## config.mk

```make
export PLATFORM = asap7
export DESIGN_NAME = ifu_align
export DESIGN_NICKNAME = d
export VERILOG_FILES = /design/src/rtl/ifu_align_pkg.sv /design/src/rtl/ifu_align.sv
export SDC_FILE = /design/constraint.sdc
export NUM_CORES = 1
export LEC_CHECK = 0
export ABC_AREA = 1
export BUFFER_PORTS_ARGS = -buffer_cell BUFx3_ASAP7_75t_R
export CORE_AREA = 1 1 23 23.2
export CORNER = WC
export CTS_CLUSTER_SIZE = 16
export DETAILED_ROUTE_END_ITERATION = 12
export DIE_AREA = 0 0 24 24.2
export PLACE_DENSITY = 0.63
export SYNTH_ARGS = -nofsm -noshare
export SYNTH_HDL_FRONTEND = slang
export SYNTH_SLANG_ARGS = --single-unit
```

## constraint.sdc

```tcl
# times in ps, capacitances in fF
create_clock -name clk -period 988 [get_ports clk]
set_input_delay 98.8 -clock clk [delete_from_list [all_inputs] [get_ports clk]]
set_output_delay 98.8 -clock clk [all_outputs]
set_load 0.5 [all_outputs]
```

## src/rtl/ifu_align_pkg.sv

```systemverilog
// ifu_align_pkg: shared types and helpers for the instruction aligner.
//   hold_t  - one held 16-bit instruction half (data, halfword PC, fault bits, valid)
//   is_rvc  - halfword length detection; also usable by decode
// Address/data widths default to 32 when the IM_* macros are not provided.
`ifndef IM_ADDR_LEN
`define IM_ADDR_LEN 32
`endif
`ifndef IM_DATA_LEN
`define IM_DATA_LEN 32
`endif

package ifu_align_pkg;

  localparam int IFU_ADDR_W = `IM_ADDR_LEN;
  localparam int IFU_DATA_W = `IM_DATA_LEN;

  typedef struct packed {
    logic [15:0]           data;
    logic [IFU_ADDR_W-1:0] pc;
    logic [1:0]            bad;
    logic                  valid;
  } hold_t;

  // A halfword starts a 16-bit instruction unless its low two bits are 11,
  // and only when the C extension is enabled.
  function automatic logic is_rvc(input logic c_ext, input logic [15:0] hw);
    return c_ext && (hw[1:0] != 2'b11);
  endfunction

endpackage

```

## src/rtl/ifu_align.sv

```systemverilog
// ifu_align: instruction aligner between the prefetch word stream and ID.
// Takes word-aligned 32-bit fetch words, splits/joins halves for RVC and
// word-straddling 32-bit instructions, and presents one instruction per
// cycle from a registered valid/ready output stage.
//
// Ports:
//   clk, rstn            clock; synchronous active-high reset (rstn=1 resets)
//   misa_c_ext           C extension enabled
//   flush, flush_pc      redirect: drop all held state, restart at flush_pc
//   in_valid/in_ready    fetch word handshake; in_pc, in_data, in_bad
//   out_valid/out_ready  decode handshake; out_pc, out_inst, out_rvc,
//                        out_bad, out_badaddr
//   perf_straddle,
//   perf_starve          saturating counters, present only with
//                        IFU_ALIGN_PERF_EN defined
//
// Build option: IFU_ALIGN_PERF_EN adds the two performance counters.
module ifu_align
  import ifu_align_pkg::*;
#(
  parameter int ADDR_W = IFU_ADDR_W,
  parameter int DATA_W = IFU_DATA_W
) (
  input  logic              clk,
  input  logic              rstn,
  input  logic              misa_c_ext,
  input  logic              flush,
  input  logic [ADDR_W-1:0] flush_pc,
  input  logic              in_valid,
  output logic              in_ready,
  input  logic [ADDR_W-1:0] in_pc,
  input  logic [DATA_W-1:0] in_data,
  input  logic [1:0]        in_bad,
  output logic              out_valid,
  input  logic              out_ready,
  output logic [ADDR_W-1:0] out_pc,
  output logic [DATA_W-1:0] out_inst,
  output logic              out_rvc,
  output logic [1:0]        out_bad,
  output logic [ADDR_W-1:0] out_badaddr
`ifdef IFU_ALIGN_PERF_EN
  ,
  output logic [31:0]       perf_straddle,
  output logic [31:0]       perf_starve
`endif
);

  hold_t             h_q, h_d, up;
  logic [ADDR_W-1:0] exp_pc, exp_d;
  logic              skip, skip_d;
  logic              adv, stale, good, h_rvc, lo_rvc;
  logic [ADDR_W-1:0] h_word;

  logic              emit;
  logic [ADDR_W-1:0] e_pc, e_badaddr;
  logic [DATA_W-1:0] e_inst;
  logic              e_rvc;
  logic [1:0]        e_bad;

  assign adv    = ~out_valid | out_ready;
  // Words not at the expected address are leftovers from before a redirect.
  assign stale  = in_valid & (in_pc != exp_pc);
  assign good   = in_valid & ~stale;
  assign h_rvc  = is_rvc(misa_c_ext, h_q.data);
  assign lo_rvc = is_rvc(misa_c_ext, in_data[15:0]);
  assign h_word = h_q.pc & ~ADDR_W'(3);

  // Upper half of the incoming word as a hold entry.
  assign up = '{data: in_data[31:16], pc: in_pc + ADDR_W'(2), bad: in_bad, valid: 1'b1};

  // A held RVC drains before any new word is taken; stale words are always
  // swallowed so they never block the stream.
  assign in_ready = ~flush & (stale | (adv & ~(h_q.valid & h_rvc)));

  always_comb begin
    h_d       = h_q;
    exp_d     = exp_pc;
    skip_d    = skip;
    emit      = 1'b0;
    e_pc      = '0;
    e_inst    = '0;
    e_rvc     = 1'b0;
    e_bad     = '0;
    e_badaddr = '0;
    if (flush) begin
      h_d    = '0;
      exp_d  = flush_pc & ~ADDR_W'(3);
      skip_d = flush_pc[1];
      // Halfword target without C: hand ID a dummy so it can trap on the pc.
      if (!misa_c_ext && flush_pc[1]) begin
        emit = 1'b1;
        e_pc = flush_pc & ~ADDR_W'(1);
      end
    end else if (adv) begin
      if (h_q.valid && h_rvc) begin
        emit      = 1'b1;
        e_pc      = h_q.pc;
        e_inst    = {16'h0000, h_q.data};
        e_rvc     = 1'b1;
        e_bad     = h_q.bad;
        e_badaddr = (|h_q.bad) ? h_word : '0;
        h_d       = '0;
      end else if (good) begin
        exp_d = exp_pc + ADDR_W'(4);
        if (h_q.valid) begin
          // Straddle: held half is the low half of a 32-bit instruction.
          emit      = 1'b1;
          e_pc      = h_q.pc;
          e_inst    = {in_data[15:0], h_q.data};
          e_bad     = h_q.bad | in_bad;
          e_badaddr = (|h_q.bad) ? h_word : ((|in_bad) ? in_pc : '0);
          // A faulting word stops the stream; its upper half is not kept.
          h_d       = (|in_bad) ? '0 : up;
        end else if (skip) begin
          // Redirect landed mid-word: the low half is before the target.
          h_d    = up;
          skip_d = 1'b0;
        end else if (!lo_rvc) begin
          emit      = 1'b1;
          e_pc      = in_pc;
          e_inst    = in_data;
          e_bad     = in_bad;
          e_badaddr = (|in_bad) ? in_pc : '0;
        end else begin
          emit      = 1'b1;
          e_pc      = in_pc;
          e_inst    = {16'h0000, in_data[15:0]};
          e_rvc     = 1'b1;
          e_bad     = in_bad;
          e_badaddr = (|in_bad) ? in_pc : '0;
          h_d       = up;
        end
      end
    end
  end

  always_ff @(posedge clk) begin
    if (rstn) begin
      h_q         <= '0;
      exp_pc      <= '0;
      skip        <= 1'b0;
      out_valid   <= 1'b0;
      out_pc      <= '0;
      out_inst    <= '0;
      out_rvc     <= 1'b0;
      out_bad     <= '0;
      out_badaddr <= '0;
    end else begin
      h_q    <= h_d;
      exp_pc <= exp_d;
      skip   <= skip_d;
      if (flush || adv) begin
        out_valid <= emit;
        if (emit) begin
          out_pc      <= e_pc;
          out_inst    <= e_inst;
          out_rvc     <= e_rvc;
          out_bad     <= e_bad;
          out_badaddr <= e_badaddr;
        end
      end
    end
  end

`ifdef IFU_ALIGN_PERF_EN
  logic straddle;
  assign straddle = adv & ~flush & h_q.valid & ~h_rvc & good;

  always_ff @(posedge clk) begin
    if (rstn) begin
      perf_straddle <= '0;
      perf_starve   <= '0;
    end else begin
      if (straddle && perf_straddle != '1)
        perf_straddle <= perf_straddle + 32'd1;
      if (adv && !emit && !flush && perf_starve != '1)
        perf_starve <= perf_starve + 32'd1;
    end
  end
`endif

endmodule

```

==> flow_metrics.py <==
metrics = {
    "run_status": {
        "status": "finished, final reports clean",
    },
    "hold_path": {
        "holdCritStartpoint": "flush_pc[23]",
        "hp-class": "in -> reg",
    },
    "clock_network": {
        "cts_sinks": 180,
        "clk_pin_slew_worst_paths_ps": 21,
        "clock_tree.buffer_depth": 2,
        "cts_buffers": 17,
        "cts_tree": "built",
        "ctsResizeCount": 0,
        "postCtsSetupRepairBufs": 0,
        "clock_latency_ps": 122,
        "htree_levels": 4,
        "cts_hold_buf": 0,
        "root_buffer": "BUFx8",
    },
    "power": {
        "power.density_nw_per_um2": 2050,
        "clockPowerShare": 0.440,
        "total_power_uw": 449,
        "switchingPower_uw": 117,
        "switching_share": 0.260,
        "vdd_drop_max_mv": 1.78,
        "p_seq_frac": 0.394,
        "leakagePower_uw": 2.69,
        "internal_power_uw": 329,
        "power_frac_comb": 0.166,
    },
    "route": {
        "via_count": 14700,
        "wirelength_um": 5040,
        "wire_per_inst_um": 2.53,
        "initialDrtViolationCount": 210,
        "final_antenna_net_count": 0,
        "remaining_drc_errors": 0,
        "first_pass_iters": 4,
        "avgViaCountPerCell": 7.39,
        "wl_m4_um": 442,
        "m3_length_um": 2370,
        "route.layer.m2.wl_um": 2040,
    },
    "yosys": {
        "ys_seq_elements": 180,
        "async_reset_ff_frac": 0,
        "seq_area_frac_synth": 0.267,
        "synthFlopType": "DFFHQNx1",
        "syn_avg_cell_area_um2": 0.116,
        "yosysWarnings": 1,
        "syn_inst": 1700,
        "synth_cell_types": 29,
        "synth_area_um2": 197,
    },
    "floorplanning": {
        "num_rows": 81,
        "die_w_um": 24,
        "die_area_um2": 581,
        "start_util": 0.410,
        "core_area_um2": 479,
        "die_h_um": 24.2,
        "io_pins": 205,
    },
    "critical_path": {
        "slowest_delay_ps": 124,
        "startpoint": "exp_pc[8]",
        "cp-start-kind": "flip-flop",
        "regToRegStartpoint": "exp_pc[8]",
        "critPathMaxFanout": 26,
        "crit_slowest_cell": "DFFHQNx1",
        "worstPathArrival_ps": 861,
        "crit_type": "reg -> reg",
        "required_ps": 1088,
        "path_common_cell": "NAND2x1",
        "crit_path_cell_trace": "XOR2x2 -> NAND2x1 -> NOR2x1 -> NAND2x1 -> NOR2x1 -> NAND3x2 -> AOI21x1 -> NAND2x2 -> INVx2 -> BUFx2 -> NAND2x1 -> AOI21x1",
        "cp-end-kind": "flip-flop",
    },
    "place": {
        "place_ws_ps": 238,
        "gp_congestion": 0.589,
        "numPlacedInstances": 1958,
        "io_buffer_count": 201,
        "dpl_cell_area_um2": 212,
        "hpwl_um": 3750,
    },
    "finish": {
        "syn2layout_area_growth_pct": 11.7,
        "insertedDiodeCount": 0,
        "seq_area_um2": 52.5,
        "fillers": 2496,
        "multiInputGateArea_um2": 124,
        "final_nets": 1919,
        "finalInstanceArea_um2": 219,
        "final_layout_size_suffix_gt1_frac": 0.219,
        "final_cells": 1990,
    },
    "global_routing": {
        "grt_overflow": 0,
        "grt_max_degree": 64,
        "grt_usage": 0.104,
        "grt_pass1_vias": 13100,
        "grt_first_pass_wirelength_um": 7530,
    },
    "sta": {
        "worst_slew_pin_slew_ps": 271,
        "finalSetupTns_ps": 0,
        "period_share": 0.770,
        "rsz0062_at_grt": "no",
        "fmax_mhz": 1310,
        "setup_violations": 0,
        "skew_ps": 11.6,
        "hold_violations": 0,
        "max-slew-margin-rel": 0.154,
        "period_needed_ps": 761,
        "worst_slack_ps": 227,
        "drv_slew": 0,
    },
    "run": {
        "cap_viol_max_count": 0,
    },
}
[critical path, delay by kind of cell (launching register included)]
family	cells	cell delay (ps)
flip-flops	1	124
XOR/XNOR	1	64
buffers and inverters	2	178
AO/OA/AOI/OAI	2	84
AND/OR/NAND/NOR	7	271
[placed cells by master (no fill, tap or decap), types with 13 or more instances in the layout]
| master | count |
|---|---|
| AND2x2 | 64 |
| AND3x1 | 67 |
| AO21x1 | 32 |
| AO22x1 | 54 |
| AO32x1 | 17 |
| AOI21x1 | 182 |
| AOI22x1 | 73 |
| BUFx16f | 16 |
| BUFx2 | 16 |
| BUFx3 | 204 |
| DFFHQNx1 | 180 |
| INVx1 | 233 |
| NAND2x1 | 365 |
| NAND3x1 | 17 |
| NOR2x1 | 67 |
| NOR3x1 | 40 |
| OAI21x1 | 82 |
| OR2x2 | 13 |
| XOR2x2 | 47 |
[power groups by stage]
| stage | registers (uW) | clock network (uW) | logic [uW] |
|---|---|---|---|
| final | 177 | 197 | 74.6 |
| after global routing | 177 | 206 | 77.9 |
| after CTS | 177 | 200 | 74.5 |
| after detailed placement | 182 | 0 | 74.3 |
| after global placement | 182 | 0 | 74.2 |
| after floorplan | 181 | 0 | 57.4 |
[registers in the layout (all words and copies together), names as in the netlist]
signal	count
h_q	51
out_inst	32
out_pc	32
exp_pc	30
out_badaddr	30
out_bad	2
out_rvc	1
out_valid	1
skip	1
[synth_stat cells (all sizes together), types with 6 or more instances]
cell type    n  area (um2)
AOI21      182        21.2
NOR3        40        6.42
OA21         6       0.612
XOR2        47        7.54
AND4         6       0.612
AO32        17        1.98
AND3        67        5.86
BUF        131        9.64
AOI22       73        10.6
OR3          6       0.525
INV        238        10.4
NOR2        67        5.86
NAND2      366        32.1
AND2        64        5.60
OAI21       82        9.56
NAND3       18        3.02
AO21        32        2.80
OR2         13        1.14
DFFHQN     180        52.5
AO22        54        7.09
[metal layers]
metal  global-route usage  up-vias  part of all wire
M4                 0.0333      155             0.088
M2                  0.245     8047              0.40
M5                 0.0317        0             0.039
M1                      -     5732                 -
M3                  0.201      773              0.47
M7                      0        -                 0
M6                      0        0                 0
[area by class of cell]
| cell class | instances | area share |
|---|---|---|
| Multi-Input combinational cell | 1150 | 0.565 |
| Sequential cell | 180 | 0.239 |
| Timing Repair Buffer | 226 | 0.0913 |
| Inverter | 238 | 0.0478 |
| Clock buffer | 28 | 0.0337 |
| Tap cell | 162 | 0.0215 |
| Clock inverter | 4 | 0.00133 |
| Tie cell | 2 | 0.000399 |
[worst paths after layout]
path | depth (start not counted) | endpoint | slack [ps]
worst max register to register | 12 | h_q[22] | 227
worst min-delay path | 3 | out_pc[23] | 10
worst max-delay path | 12 | h_q[22] | 227
worst min register to register | 2 | h_q[3] | 92
[cell families after synthesis]
kind of cell	count (synthesis)	share of synthesized area
buffers and inverters	369	0.102
flip-flops	180	0.267
AND/OR/NAND/NOR	648	0.311
other	1	0.000223
XOR/XNOR	50	0.0408
AO/OA/AOI/OAI	452	0.278
[metrics by stage]
stage	hold slack, ps	utilization
CTS	3.67	0.458
finish	10.4	0.458
global route	3.53	0.458
floorplan	86.4	-
detailed placement	88.2	0.442
global placement	89.1	0.442
(Power assumes the default switching activity.)
